**src/rtl/mem_access_stage.sv**
```systemverilog
// rtl/mem_access_stage.sv - MEM pipeline stage: ALU pass-through and req/ack data-bus loads/stores
module mem_access_stage #(
  parameter int ACK_TIMEOUT = 255
) (
  input  logic        clk,
  input  logic        rst,
  input  logic [31:0] result_i,
  input  logic [4:0]  writeAddr_i,
  input  logic        writeEnable_i,
  input  logic [3:0]  memOp_i,
  input  logic [31:0] storeData_i,
  output logic        stall_o,
  output logic [31:0] result_o,
  output logic [4:0]  writeAddr_o,
  output logic        writeEnable_o,
  output logic        bus_req_o,
  output logic        bus_we_o,
  output logic [31:0] bus_addr_o,
  output logic [3:0]  bus_be_o,
  output logic [31:0] bus_wdata_o,
  input  logic [31:0] bus_rdata_i,
  input  logic        bus_ack_i,
  output logic        misalign_o,
  output logic        bus_err_o
);

  localparam logic [3:0] OP_LB  = 4'd1;
  localparam logic [3:0] OP_LBU = 4'd2;
  localparam logic [3:0] OP_LH  = 4'd3;
  localparam logic [3:0] OP_LHU = 4'd4;
  localparam logic [3:0] OP_LW  = 4'd5;
  localparam logic [3:0] OP_SB  = 4'd6;
  localparam logic [3:0] OP_SH  = 4'd7;
  localparam logic [3:0] OP_SW  = 4'd8;

  // Counter only needs to reach ACK_TIMEOUT-1; with no timeout it just wraps harmlessly.
  localparam int CW = (ACK_TIMEOUT < 2) ? 1 : $clog2(ACK_TIMEOUT);

  typedef enum logic {IDLE, BUSY} state_t;

  state_t        state, state_nx;
  logic [CW-1:0] cnt;
  logic [3:0]    op_q;
  logic [1:0]    ofs_q;

  logic          is_load, is_store, is_mem, aligned, timeout;
  logic [3:0]    be_nx;
  logic [31:0]   wdata_nx;
  logic [31:0]   load_data;
  logic [7:0]    rd_byte;
  logic [15:0]   rd_half;

  // Decode the incoming op: class, alignment, byte enables and replicated store data
  always_comb begin
    is_load  = 1'b0;
    is_store = 1'b0;
    aligned  = 1'b1;
    be_nx    = 4'b1111;
    wdata_nx = storeData_i;
    case (memOp_i)
      OP_LB, OP_LBU: begin
        is_load = 1'b1;
        be_nx   = 4'b0001 << result_i[1:0];
      end
      OP_LH, OP_LHU: begin
        is_load = 1'b1;
        aligned = ~result_i[0];
        be_nx   = result_i[1] ? 4'b1100 : 4'b0011;
      end
      OP_LW: begin
        is_load = 1'b1;
        aligned = (result_i[1:0] == 2'b00);
      end
      OP_SB: begin
        is_store = 1'b1;
        be_nx    = 4'b0001 << result_i[1:0];
        wdata_nx = {4{storeData_i[7:0]}};
      end
      OP_SH: begin
        is_store = 1'b1;
        aligned  = ~result_i[0];
        be_nx    = result_i[1] ? 4'b1100 : 4'b0011;
        wdata_nx = {2{storeData_i[15:0]}};
      end
      OP_SW: begin
        is_store = 1'b1;
        aligned  = (result_i[1:0] == 2'b00);
      end
      default: ;
    endcase
    is_mem = is_load | is_store;
  end

  // Timeout fires on the last allowed BUSY cycle; ack in that same cycle still wins
  always_comb begin
    timeout = (ACK_TIMEOUT != 0) && (cnt == CW'(ACK_TIMEOUT - 1));
  end

  // Pick the addressed lane out of the read word and extend it
  always_comb begin
    case (ofs_q)
      2'd0:    rd_byte = bus_rdata_i[7:0];
      2'd1:    rd_byte = bus_rdata_i[15:8];
      2'd2:    rd_byte = bus_rdata_i[23:16];
      default: rd_byte = bus_rdata_i[31:24];
    endcase
    rd_half = ofs_q[1] ? bus_rdata_i[31:16] : bus_rdata_i[15:0];
    case (op_q)
      OP_LB:   load_data = {{24{rd_byte[7]}}, rd_byte};
      OP_LBU:  load_data = {24'd0, rd_byte};
      OP_LH:   load_data = {{16{rd_half[15]}}, rd_half};
      OP_LHU:  load_data = {16'd0, rd_half};
      default: load_data = bus_rdata_i;
    endcase
  end

  // FSM state register
  always_ff @(posedge clk) begin
    if (rst) state <= IDLE;
    else     state <= state_nx;
  end

  // Next state and stall: hold upstream while a request is issued or pending
  always_comb begin
    state_nx = state;
    stall_o  = 1'b0;
    case (state)
      IDLE: begin
        if (is_mem && aligned) begin
          state_nx = BUSY;
          stall_o  = 1'b1;
        end
      end
      BUSY: begin
        if (bus_ack_i || timeout) state_nx = IDLE;
        else                      stall_o  = 1'b1;
      end
      default: state_nx = IDLE;
    endcase
  end

  // Datapath: MEM/WB outputs, bus request registers, timeout counter, error pulses
  always_ff @(posedge clk) begin
    if (rst) begin
      result_o      <= '0;
      writeAddr_o   <= '0;
      writeEnable_o <= 1'b0;
      bus_req_o     <= 1'b0;
      bus_we_o      <= 1'b0;
      bus_addr_o    <= '0;
      bus_be_o      <= '0;
      bus_wdata_o   <= '0;
      misalign_o    <= 1'b0;
      bus_err_o     <= 1'b0;
      cnt           <= '0;
      op_q          <= '0;
      ofs_q         <= '0;
    end else begin
      misalign_o <= 1'b0;
      bus_err_o  <= 1'b0;
      case (state)
        IDLE: begin
          result_o    <= result_i;
          writeAddr_o <= writeAddr_i;
          if (is_mem && aligned) begin
            bus_req_o     <= 1'b1;
            bus_we_o      <= is_store;
            bus_addr_o    <= {result_i[31:2], 2'b00};
            bus_be_o      <= be_nx;
            bus_wdata_o   <= wdata_nx;
            op_q          <= memOp_i;
            ofs_q         <= result_i[1:0];
            cnt           <= '0;
            writeEnable_o <= 1'b0;
          end else if (is_mem) begin
            writeEnable_o <= 1'b0;
            misalign_o    <= 1'b1;
          end else begin
            writeEnable_o <= writeEnable_i;
          end
        end
        BUSY: begin
          if (bus_ack_i) begin
            bus_req_o <= 1'b0;
            if (!bus_we_o) begin
              result_o      <= load_data;
              writeAddr_o   <= writeAddr_i;
              writeEnable_o <= writeEnable_i;
            end else begin
              writeEnable_o <= 1'b0;
            end
          end else if (timeout) begin
            bus_req_o     <= 1'b0;
            bus_err_o     <= 1'b1;
            writeEnable_o <= 1'b0;
          end else begin
            cnt           <= cnt + 1'b1;
            writeEnable_o <= 1'b0;
          end
        end
        default: ;
      endcase
    end
  end

endmodule

```
**config.mk**
```make
export PLATFORM = asap7
export DESIGN_NAME = mem_access_stage
export DESIGN_NICKNAME = d
export VERILOG_FILES = /design/src/rtl/mem_access_stage.sv
export SDC_FILE = /design/constraint.sdc
export NUM_CORES = 1
export LEC_CHECK = 0
export ABC_AREA = 0
export BUFFER_PORTS_ARGS = -buffer_cell BUFx3_ASAP7_75t_R
export CAP_MARGIN = 30
export CORE_MARGIN = 2
export CORE_UTILIZATION = 54
export CORNER = WC
export CTS_CLUSTER_SIZE = 20
export DETAILED_ROUTE_END_ITERATION = 7
export MAX_ROUTING_LAYER = M5
export PLACE_DENSITY = 0.83
export SLEW_MARGIN = 20
export SYNTH_ARGS = -nofsm -noshare
export SYNTH_HDL_FRONTEND = slang
export SYNTH_SLANG_ARGS = --single-unit
```
**constraint.sdc**
```tcl
# times in ps, capacitances in fF
create_clock -name clk -period 520 [get_ports clk]
set_input_delay 52 -clock clk [delete_from_list [all_inputs] [get_ports clk]]
set_output_delay 52 -clock clk [all_outputs]
set_load 1 [all_outputs]
```
* After elaboration in Yosys (flattened, before gate mapping)
Cells that the tools add are included.
** Word-level totals
- Flip-flop bits (word level) :: 123
- Input port bits :: 109
- Output and inout bits :: 111
- Logic and storage cells :: 88
** Cells by class
- Add/subtract/negate cells :: 1
- Equality and inequality tests :: 21
- Shifts and indexed selects :: 1
- Multiplexer cells :: 33
- Bitwise logic cells :: 3
- Reduce and logical (&&, ||, !) cells :: 15
** Operators with widths (count)
- $pmux W32 S2 :: 2
- $pmux W32 S4 :: 1
- $mux W32 :: 2
- $mux W8 :: 3
- $pmux W8 S3 :: 1
- $eq A4 B3 Y1 const B :: 5
- $eq A4 B2 Y1 const B :: 4
- $mux W16 :: 1
- $pmux W8 S2 :: 1
- $reduce_or A3 Y1 :: 5
- $mux W1 :: 13
- $mux W5 :: 2
- $ne A2 B2 Y1 const B :: 5
- $pmux W5 S2 :: 1
- $add A8 B1 Y8 const B :: 1
- $eq A4 B1 Y1 const B :: 2
- $eq A8 B8 Y1 const B :: 1
- $pmux W1 S2 :: 4
- $pmux W4 S2 :: 1
- $reduce_and A2 Y1 :: 3
- $reduce_or A5 Y1 :: 1
- $eq A4 B4 Y1 const B :: 1
- $logic_not A2 Y1 :: 2
- $mux W4 :: 1
- other kinds (10) :: 11

* Logic depth before layout (Yosys ltp)
Gate-level depths: netlist (run 1).
- Depth in word-level cells :: 7
- Depth in mapped cells :: 10
- Mapped depth without buffers :: 5

* Least setup slack after synthesis (run 1)
Ideal clock, no wire load.
- Path type :: reg-to-reg
- From :: register ofs_q[1]
- To :: register result_o[20]
- Setup time :: 30.0 ps
- Arrival time :: 419.0 ps
- Data required time :: 490.0 ps
- Slack :: 71.1 ps
- Stages on the path, launching flop included :: 8
- Path buffers :: 2
- Clock period less this slack :: 448.9 ps
- Cells stage by stage :: DFFHQNx1 -> INVx1 -> OA211x2 -> OA21x2 -> OA31x2 -> BUFx2 -> BUFx3 -> AOI21x1
** On the way
- Word-level cells in the longest chain between the ends :: 6
- Elaborated cells on any way between the ends :: 9
- Those cells by class :: 2 x eq/ne; 6 x mux; 1 x reduce/logical
** RTL lines
- start: declaration :: line 44 : logic [1:0] ofs_q;
- start signal: assignment :: line 172 : ofs_q <= result_i[1:0];
- $eq A2 B2 Y1 (tied with other cells) :: line 101 : case (ofs_q)
- $pmux W8 S3 :: line 101
- $pmux W32 S4 (*) :: line 108 : case (op_q)
- $mux W32 (*) :: line 185 : if (!bus_we_o) begin
- $mux W32 (*) :: line 183 : if (bus_ack_i) begin
- $pmux W32 S2 (*) :: line 161 : case (state)
- end signal: assignment :: line 163 : result_o <= result_i;
- end signal: assignment :: line 186 : result_o <= load_data;
- end: declaration :: line 13 : output logic [31:0] result_o,
Every way passes the cells marked *; elsewhere a longest branch is shown, timed or not. The select of a mux whose other input is x is not followed.
A chain may end at the register's enable or synchronous reset.

* Worst setup path in the final report (run 1)
- From :: register cnt[2]
- To :: output stall_o
** On the way
- Word-level cells in the longest chain between the ends :: 4
** RTL lines
- start: declaration :: line 42 : logic [CW-1:0] cnt;
- start signal: assignment :: line 197 : cnt <= cnt + 1'b1;
- $eq A8 B8 Y1 :: line 96 : timeout = (ACK_TIMEOUT != 0) && (cnt == CW'(ACK_TIMEOUT - 1));
- $logic_or A1 B1 Y1 :: line 135 : if (bus_ack_i || timeout) state_nx = IDLE;
- $mux W1 :: line 135
- $pmux W1 S2 :: line 127 : case (state)
- end: declaration :: line 12 : output logic stall_o,
Every way passes these cells.

==> results of run 1 <==
-- area by class of cell --
cell class                      instances  area (um^2)
Clock buffer                           28         5.96
Multi-Input combinational cell        444         50.2
Tie cell                                2       0.0875
Inverter                              160         7.07
Fill cell                             950         68.9
Sequential cell                       123         35.9
Clock inverter                          4        0.321
Tap cell                              104         3.03
Timing Repair Buffer                  347         28.7
-- power breakdown --
part           switching (W)  total [W]  internal [W]
combinational      0.0000974   0.000209      0.000110
sequential         0.0000108   0.000266      0.000255
clock              0.0000932   0.000283      0.000190
total               0.000201   0.000759      0.000556
-- what timing repair did --
item / 4_1_cts / 5_1_grt
hold buffers: 64 / 29
gates cloned: 0 / 0
setup buffers: 9 / 2
hold endpoints to repair: 30 / 29
pin swaps: 3 / 3
resized for setup: 0 / 0
setup endpoints to repair: 1 / 1
-- worst paths after layout --
check | from | end | slack [ps]
setup / recovery | cnt[2] | stall_o | 4
hold reg to reg | bus_wdata_o[31] | bus_wdata_o[31] | 103
hold / removal | storeData_i[25] | bus_wdata_o[25] | 2
setup reg to reg | op_q[0] | result_o[25] | 76
-- per-layer routing --
layer | part of all wire [%] | up-vias
M1 | - | 3457
M2 | 35 | 4692
M3 | 45 | 748
M4 | 14 | 145
M5 | 6.6 | 0
M6 | 0 | 0
M7 | 0 | -
-- worst register-to-register path, stage delays in order (launching register included) --
cell and delay [ps]:
DFFHQNx1_ASAP7_75t_R 100, NAND2x1_ASAP7_75t_R 51, OR3x1_ASAP7_75t_R 46, AND2x2_ASAP7_75t_R 83
BUFx2_ASAP7_75t_R 69, NAND2x1_ASAP7_75t_R 20, AOI21x1_ASAP7_75t_R 19, BUFx2_ASAP7_75t_R 33
-- state kept, by name, summed over array words and instances, names as in the netlist --
register	flops
result_o	32
bus_err_o	1
state	1
cnt	8
bus_req_o	1
bus_wdata_o	32
bus_addr_o	30
bus_be_o	4
op_q	4
misalign_o	1
ofs_q	2
bus_we_o	1
writeAddr_o	5
writeEnable_o	1
-- cell families after synthesis --
family,Yosys count
buf+inv,314
other cells,1
xor+xnor,5
simple gates,196
flops,123
compound gates,243
-- placed cells by master, fill, tap and decap left out, drive strengths merged, types with 17 or more instances in the layout --
| master | Yosys | final |
|---|---|---|
| AND5 | 21 | 21 |
| AO21 | 44 | 44 |
| AND2 | 25 | 25 |
| INV | 160 | 164 |
| OR4 | 64 | 64 |
| DFFHQN | 123 | 123 |
| AO221 | 20 | 20 |
| AOI21 | 17 | 17 |
| NAND2 | 28 | 28 |
| BUF | 154 | 375 |
| OA211 | 87 | 87 |
-- stage by stage --
step | utilization (%) | setup TNS [ps] | hold slack, ps | setup WS, ps
floorplan | - | 0 | 56.2 | 71.1
global placement | 58.6 | 0 | 80.5 | 54.7
detailed placement | 58.6 | 0 | 81.6 | 49.5
CTS | 64.4 | 0 | 0.168 | 3.08
global route | 65.6 | -18.6 | 0.0796 | -18.6
finish | 65.6 | 0 | 2.29 | 3.69
==> impl_metrics.ini, run 1 <==
[logic_synthesis]
simple_gate_area_share_of_the_yosys_netlist_pct = 17.3
yosys_warnings = 1
yosysMostFrequentCell = INVx1_ASAP7_75t_R
complex_gate_fraction_of_the_synthesized_area_pct = 27.3
synth_adder_area_share_pct = 0
yosysTopAreaCell = DFFHQNx1_ASAP7_75t_R
synth.yosys.seq_area_share_pct = 32.4
synth_xor_area_share_pct = 0.724
synth_comb_area_leader = compound AO/OA/AOI/OAI gates
yosys-top-cells-count = 158 x INVx1_ASAP7_75t_R, 123 x DFFHQNx1_ASAP7_75t_R, 87 x OA211x2_ASAP7_75t_R
synth.cell_area_um2 = 111
synth.ff_latch_count = 123
yosysTopAreaCellShare_pct = 32.4
synth_ff_type = DFFHQNx1_ASAP7_75t_R
syn_inst = 882
yosys-top-cells-area = DFFHQNx1_ASAP7_75t_R 32%, OA211x2_ASAP7_75t_R 9.2%, BUFx6f_ASAP7_75t_R 8.6%, INVx1_ASAP7_75t_R 6.2%, OR4x1_ASAP7_75t_R 5.9%
synth.lib_cells_used.distinct = 38
async_reset_ff_share_pct = 0
postSynthAreaPerCell_um2 = 0.126

[min_path]
hold_path_depth = 4
hold_path_class = input pin to flip-flop

[timing]
timing_hold_violations_final = 0
final.setup_skew_ps = 8.29
unrepaired_setup_endpoints_after_global_routing = yes
relSlewSlack_pct = 43.6
maxSlewViolCount = 0
post-route-period-util_pct = 99.3
achievable-frequency_ghz = 1.94
worst_slew_pin_slew_ps = 180
timing.final.crit_period_ps = 516
setup_viol = 0

[floorplanning]
coreArea_um2 = 200
core.rowCount = 52
design.die.area_um2 = 336
initial_core_utilization_pct = 55.4
die-width_um = 18.3
top_level_ports = 220
fp.dieH_um = 18.3

[cts]
insertion_delay_ps = 123
clock_tree.htree_level_count = 4
clk_root_buffer_cell = BUFx4_ASAP7_75t_R
clockBufferDepth = 2
cts_tree = done
tritoncts_num_sinks = 123
cts_made_buffers = 17
path_clk_slew_ps = 22

[worst_setup_path]
worst_path_max_stage_delay_ps = 81
critical_path_required_ps = 468
critical_path_class = flip-flop to output pin
critical_path_depth = 6
critical_path.startpoint_type = flip-flop
cp_num_buf_inv = 2
endpoint_kind = output pin
timing.critical_path.cells = OR4x1 -> OR5x1 -> NAND2x1 -> OA31x2 -> INVx1 -> BUFx3
critPathTopFamily = simple AND/OR/NAND/NOR gates
timing.critical_path.slowest_stage_cell = OR5x1_ASAP7_75t_R
worstPathMaxFanout = 2
worst_r2r_path_depth = 7
worstPathArrival_ps = 464

[placed_design]
placed_cells = 1076
numPortBuffers = 217
place_congestion = 0.625
dp_hpwl_um = 2100
place_area_um2 = 117

[global_route]
grt_start_max_net_pins = 54
gr-usage-m2_pct = 21.4
grt_use_total_pct = 13.1
m3_usage_pct = 18.7
grt.m4_usage_pct = 5.06
global_route_wire_length_before_repair_um = 4380
global_route_hottest_layer = M2
grt_overflow_total = 0
vias_in_the_first_global_route = 8034

[drt]
routedWlPerCell_um = 2.42
route.detailed.drc = 0
drt_pass1_iterations = 5
detailroute.wirelength.m3_um = 1310
vias_per_inst = 7.46
wl_m2_um = 1010
antenna_left = 0
wl_um = 2930
routed-wl-m4_um = 419
vias = 9042
drt_initial_violations = 227

[final_layout]
final-instance-count-excl-fill = 1212
share_of_post_route_cells_with_drive_strength_above_1_pct = 48.5
num_antenna_cells = 0
area_overhead_of_the_layout_relative_to_synthesis_pct = 18.4
layout.cell_area.non_filler_um2 = 131
num-nets-final = 1204

[pwr]
total_leakage_power_nw = 1640
power.density_cell_area_nw_per_um2 = 5780
ir_drop_v = 0.00197
power_w = 0.000759

[status]
result_of_the_run = completed

[run]
max-cap-violations = 0
Note: power is estimated with default switching activity, not from simulation.
==> run 2, diff against run 1 <==
--- a/config.mk
+++ b/config.mk
@@ -5,7 +5,7 @@
 export SDC_FILE = /design/constraint.sdc
 export NUM_CORES = 1
 export LEC_CHECK = 0
-export ABC_AREA = 0
+export ABC_AREA = 1
 export BUFFER_PORTS_ARGS = -buffer_cell BUFx3_ASAP7_75t_R
 export CAP_MARGIN = 30
 export CORE_MARGIN = 2
==> run 2 against run 1 <==
Effect of this change: register-to-register slack worse by 34 ps; clock-buffer cell count is 1 lower; worst hold slack better by 5.7 ps; sequential power barely moved; critical endpoint unchanged; largest cell class unchanged.
==> impl_metrics.ini, run 2 <==
[global_route]
m3_usage_pct = 21.1
global_route_hottest_layer = M2
grt.m4_usage_pct = 4.29
global_route_wire_length_before_repair_um = 4410
grt_use_total_pct = 13.8
grt_overflow_total = 0
vias_in_the_first_global_route = 8680
gr-usage-m2_pct = 21.3
grt_start_max_net_pins = 71

[logic_synthesis]
yosysTopAreaCell = DFFHQNx1_ASAP7_75t_R
yosys_warnings = 1
synth.cell_area_um2 = 106
async_reset_ff_share_pct = 0
postSynthAreaPerCell_um2 = 0.121
yosysMostFrequentCell = INVx1_ASAP7_75t_R
synth.yosys.seq_area_share_pct = 33.9
syn_inst = 876
yosys-top-cells-area = DFFHQNx1_ASAP7_75t_R 34%, AOI21x1_ASAP7_75t_R 11%, OAI21x1_ASAP7_75t_R 7.7%, INVx1_ASAP7_75t_R 7.3%, NAND2x1_ASAP7_75t_R 5.5%
yosysTopAreaCellShare_pct = 33.9
synth.lib_cells_used.distinct = 29
yosys-top-cells-count = 176 x INVx1_ASAP7_75t_R, 123 x DFFHQNx1_ASAP7_75t_R, 97 x AOI21x1_ASAP7_75t_R
synth_ff_type = DFFHQNx1_ASAP7_75t_R
synth.ff_latch_count = 123

[worst_setup_path]
crit-reg2reg-capture = result_o[2]
critPathMostFrequentCell = NAND2x2_ASAP7_75t_R
regToRegStartpoint = ofs_q[1]
endpoint_kind = output pin
worstPathMaxFanout = 7
critical_path.startpoint_type = flip-flop
timing.critical_path.from = cnt[1]
critical_path_required_ps = 468
worst_path_max_stage_delay_ps = 94
timing.critical_path.cells = INVx1 -> AND3x1 -> AOI21x1 -> NAND2x2 -> NAND2x2 -> BUFx3
timing.critical_path.slowest_stage_cell = DFFHQNx1_ASAP7_75t_R
worst_r2r_path_depth = 8
critical_path_class = flip-flop to output pin
timing.reg2reg.setup_slack_ps = 42
worstPathArrival_ps = 443

[timing]
final.setup_skew_ps = 9.72
unrepaired_setup_endpoints_after_global_routing = no
relSlewSlack_pct = 32.1
totalNegativeSetupSlack_ps = 0
achievable-frequency_ghz = 2.02
post-route-period-util_pct = 95.2
maxSlewViolCount = 0
timing.final.crit_period_ps = 495
setup_viol = 0
hold_slack_ps = 8.00
timing_hold_violations_final = 0
worst_slew_pin_slew_ps = 217

[floorplanning]
design.die.area_um2 = 324
die-width_um = 18.0
coreArea_um2 = 192
top_level_ports = 220
fp.dieH_um = 18.0
core.rowCount = 51
initial_core_utilization_pct = 55.2

[run]
max-cap-violations = 0

[pwr]
ir_drop_v = 0.00250
power.density_cell_area_nw_per_um2 = 5270
total_leakage_power_nw = 1780

[final_layout]
area_overhead_of_the_layout_relative_to_synthesis_pct = 34.9
largest_registers = bus_wdata_o: 32 flops, result_o: 32 flops, bus_addr_o: 30 flops
share_of_post_route_cells_with_drive_strength_above_1_pct = 40.9
mostFrequentLayoutCell = BUFx3_ASAP7_75t_R
area_of_combinational_cells_with_multiple_inputs_um2 = 55.6
num_antenna_cells = 0
most-common-layout-cells = 220 x BUFx3_ASAP7_75t_R, 193 x BUFx2_ASAP7_75t_R, 173 x INVx1_ASAP7_75t_R
area.sequential_um2 = 35.9
final.fill_count = 865
num-nets-final = 1361

[cts]
cts_made_buffers = 17
cts_tree = done
insertion_delay_ps = 125
path_clk_slew_ps = 22
clock_tree.htree_level_count = 4
clockBufferDepth = 2
tritoncts_num_sinks = 123
clk_root_buffer_cell = BUFx4_ASAP7_75t_R

[min_path]
holdCritStartpoint = memOp_i[1]
hold_path_class = input pin to flip-flop
hold_end = op_q[1]
hold_path_depth = 4

[drt]
route.detailed.drc = 0
drt_initial_violations = 189
wl_um = 2870
antenna_left = 0
vias_per_inst = 6.65
routedWlPerCell_um = 2.10
drt_pass1_iterations = 5
vias = 9085

[status]
result_of_the_run = completed

[placed_design]
dp_hpwl_um = 2050
place_congestion = 0.620
numPortBuffers = 217
[run 2: cell count changes in the layout (fill, tap and decap cells not counted), moves of 21 or more]
| cell | before | now |
|---|---|---|
| AND3x1_ASAP7_75t_R | 8 | 31 |
| AND5x1_ASAP7_75t_R | 21 | 0 |
| AOI21x1_ASAP7_75t_R | 17 | 97 |
| BUFx2_ASAP7_75t_R | 124 | 193 |
| NAND2x1_ASAP7_75t_R | 28 | 66 |
| NOR2x1_ASAP7_75t_R | 16 | 65 |
| OA211x2_ASAP7_75t_R | 87 | 0 |
| OA21x2_ASAP7_75t_R | 14 | 37 |
| OAI21x1_ASAP7_75t_R | 1 | 70 |
| OR4x1_ASAP7_75t_R | 64 | 0 |
[run 2: cell families after synthesis]
| logic type | count (synthesis) | share of synthesized area, % |
|---|---|---|
| other cells | 1 | 0.0413 |
| buf+inv | 243 | 13.7 |
| compound gates | 314 | 35.5 |
| simple gates | 194 | 16.8 |
| flops | 123 | 33.9 |
| xor+xnor | 1 | 0.151 |
[run 2: worst max-delay path by stage]
stage,end,slack [ps],depth (start not counted)
5_1_grt,stall_o,2,6
6_report,stall_o,25,6
3_5_place_dp,bus_addr_o[22],48,9
2_1_floorplan,result_o[16],104,9
4_1_cts,stall_o,0.9,6
3_3_place_gp,bus_addr_o[16],56,9
[run 2: area by class of cell]
cell class	count	area share, %
multi-input cells	509	38.9
flip-flops and latches	123	25.1
repair buffers	421	24.1
inverters	178	5.51
clock buffers	27	3.94
well taps	102	2.08
clock inverters	5	0.286
tie cells	2	0.0612
[run 2: worst max-delay path, delay by kind of cell (launching register included)]
family                 cells  cell delay [ps]
DFF                        1               94
and+or+nand+nor            3              117
AOI/OAI and AO/OA          1               30
buffers and inverters      2               74
[run 2: repair_timing]
item / CTS / global route
setup buffers: 0 / 6
pin swaps: 0 / 1
gates resized for setup: 1 / 1
endpoints found under the hold margin: 108 / 3
setup endpoints to repair: 1 / 1
hold buffers: 166 / 2
[run 2: stage by stage]
stage	std cells	setup slack [ps]	power, W	utilization, %	cell area [um^2]
6_report	1367	25.1	0.000753	74.5	143
4_1_cts	1359	0.927	0.000752	74.2	142
5_1_grt	1367	2.49	0.000773	74.5	143
3_3_place_gp	1159	55.7	0.000462	64.5	124
3_5_place_dp	1161	48.0	0.000464	64.7	124
2_1_floorplan	877	104	0.000409	-	106
[run 2: routing by layer]
| layer | wire (um) | share of wire [%] | vias to the layer above |
|---|---|---|---|
| M4 | 349 | 12 | 170 |
| M6 | 0 | 0 | 0 |
| M5 | 226 | 7.9 | 0 |
| M7 | 0 | 0 | - |
| M2 | 943 | 33 | 4679 |
| M3 | 1350 | 47 | 641 |
| M1 | - | - | 3595 |
[run 2: where the power goes]
part	internal, W	switching, W
Clock	0.000180	0.0000952
Sequential	0.000251	0.0000141
Combinational	0.000100	0.000111
Total	0.000531	0.000220
==> run 3, diff against run 2 <==
--- a/config.mk
+++ b/config.mk
@@ -6,15 +6,15 @@
 export NUM_CORES = 1
 export LEC_CHECK = 0
 export ABC_AREA = 1
-export BUFFER_PORTS_ARGS = -buffer_cell BUFx3_ASAP7_75t_R
 export CAP_MARGIN = 30
 export CORE_MARGIN = 2
 export CORE_UTILIZATION = 54
 export CORNER = WC
 export CTS_CLUSTER_SIZE = 20
 export DETAILED_ROUTE_END_ITERATION = 7
+export DONT_BUFFER_PORTS = 1
 export MAX_ROUTING_LAYER = M5
-export PLACE_DENSITY = 0.83
+export PLACE_DENSITY = 0.73
 export SLEW_MARGIN = 20
 export SYNTH_ARGS = -nofsm -noshare
 export SYNTH_HDL_FRONTEND = slang
==> run 3 against run 2 <==
Effect of this change: die area did not move; critical path depth up 3; first-iteration DRC count up 41%; clock power is 16% higher; sequential cell count unchanged; largest power group unchanged.
==> impl_metrics.ini, run 3 (synthesis results as in run 2) <==
[placed_design]
dpl_worst_slack_ps = 57.5
place_congestion = 0.633
numPortBuffers = 0
dp_hpwl_um = 1960

[final_layout]
share_of_post_route_cells_with_drive_strength_above_1_pct = 35.9
area_overhead_of_the_layout_relative_to_synthesis_pct = 26.2
mostFrequentLayoutCell = BUFx2_ASAP7_75t_R
final.fill_count = 929
most-common-layout-cells = 312 x BUFx2_ASAP7_75t_R, 173 x INVx1_ASAP7_75t_R, 122 x DFFHQNx1_ASAP7_75t_R
num-nets-final = 1265
largest_registers = bus_wdata_o: 32 flops, result_o: 32 flops, bus_addr_o: 30 flops
num_antenna_cells = 0

[worst_setup_path]
timing.critical_path.from = op_q[3]
endpoint_kind = flip-flop
critical_path.startpoint_type = flip-flop
critical_path.endpoint = result_o[10]
worstPathArrival_ps = 596
regToRegStartpoint = op_q[3]
critical_path_class = flip-flop to flip-flop
worstPathMaxFanout = 11
worst_r2r_path_depth = 9
crit-reg2reg-capture = result_o[10]
critical_path_required_ps = 622
timing.reg2reg.setup_slack_ps = 27

[drt]
wl_m2_um = 973
vias = 8836
wl_um = 2900
routedWlPerCell_um = 2.28
route.detailed.drc = 0
drt_pass1_iterations = 4
vias_per_inst = 6.95
routed-wl-m4_um = 347
detailroute.wirelength.m3_um = 1350
drt_initial_violations = 266
antenna_left = 0

[floorplanning]
coreArea_um2 = 192
core.rowCount = 51
initial_core_utilization_pct = 55.2
die-width_um = 18.0
top_level_ports = 220
fp.dieH_um = 18.0
design.die.area_um2 = 324

[timing]
relSlewSlack_pct = 34.7
setup_viol = 0
post-route-period-util_pct = 94.9
totalNegativeSetupSlack_ps = 0
final.setup_skew_ps = 9.10
postLayoutSetupSlackWorst_ps = 26.7
achievable-frequency_ghz = 2.03
worst_slew_pin_slew_ps = 209
maxSlewViolCount = 0
unrepaired_setup_endpoints_after_global_routing = no
timing_hold_violations_final = 0
timing.final.crit_period_ps = 493

[global_route]
grt_use_total_pct = 12.9
global_route_wire_length_before_repair_um = 4070
grt_overflow_total = 0
vias_in_the_first_global_route = 7623
grt_start_max_net_pins = 86

[pwr]
total_leakage_power_nw = 1580
power.density_cell_area_nw_per_um2 = 5800
ir_drop_v = 0.00271

[status]
result_of_the_run = completed

[cts]
path_clk_slew_ps = 22
cts_tree = done
tritoncts_num_sinks = 123
cts_made_buffers = 17
clk_root_buffer_cell = BUFx4_ASAP7_75t_R
insertion_delay_ps = 124
clockBufferDepth = 2
clock_tree.htree_level_count = 4

[min_path]
hold_path_class = input pin to flip-flop

[run]
max-cap-violations = 0
-- run 3: routing by layer --
layer,GRT usage (%),part of all wire (%),up-vias
M4,4.42,12,184
M5,5.39,7.8,0
M6,-,0,0
M3,18.7,47,660
M2,20.4,34,4589
M7,-,0,-
M1,-,-,3403
-- run 3: stage by stage --
step	instances	cell area [um^2]	hold slack [ps]	power [W]	util, %
6_report	1271	134	3.79	0.000775	69.7
5_1_grt	1271	134	2.50	0.000795	69.7
4_1_cts	1167	126	-62.8	0.000760	65.7
3_5_place_dp	940	105	54.6	0.000413	54.6
3_3_place_gp	938	104	54.0	0.000411	54.4
2_1_floorplan	877	106	55.9	0.000409	-
-- run 3: where the power goes --
group | internal (W) | switching, W
Sequential | 0.000251 | 0.0000141
Combinational | 0.0000836 | 0.000107
Clock | 0.000216 | 0.000101
-- run 3: timing repair --
action / in CTS / in global routing
endpoints found under the hold margin: 122 / 48
setup buffers: 0 / 0
hold buffers: 195 / 104
endpoints found under the setup margin: 0 / 3
-- run 3: worst min path at each step --
| stage | startpoint | end | cells after the start |
|---|---|---|---|
| 2_1_floorplan | writeEnable_i | writeEnable_o | 1 |
| 3_3_place_gp | rst | bus_addr_o[31] | 1 |
| 3_5_place_dp | rst | bus_addr_o[31] | 1 |
| 4_1_cts | bus_rdata_i[5] | result_o[5] | 2 |
| 5_1_grt | bus_rdata_i[23] | result_o[23] | 4 |
| 6_report | bus_rdata_i[23] | result_o[23] | 4 |
-- run 3: worst max-delay path, cell delays in order, from the launching register on --
cell                  delay [ps]
DFFHQNx1_ASAP7_75t_R         101
NAND2x1_ASAP7_75t_R           38
NOR2x1_ASAP7_75t_R            32
NAND2x1_ASAP7_75t_R           30
NAND2x1_ASAP7_75t_R           81
INVx1_ASAP7_75t_R             79
OAI21x1_ASAP7_75t_R           34
NOR2x1_ASAP7_75t_R            26
AOI21x1_ASAP7_75t_R           19
BUFx2_ASAP7_75t_R             28
-- run 3: cell type report --
cell class | count | area [um^2] | area share (%)
clock inverter | 6 | 0.539 | 0.404
multi-input combinational | 509 | 55.5 | 41.5
inverter | 178 | 7.87 | 5.89
timing repair buffer | 325 | 24.3 | 18.2
sequential | 123 | 35.9 | 26.8
tie | 2 | 0.0875 | 0.0654
clock buffer | 26 | 6.52 | 4.88
tap | 102 | 2.97 | 2.23
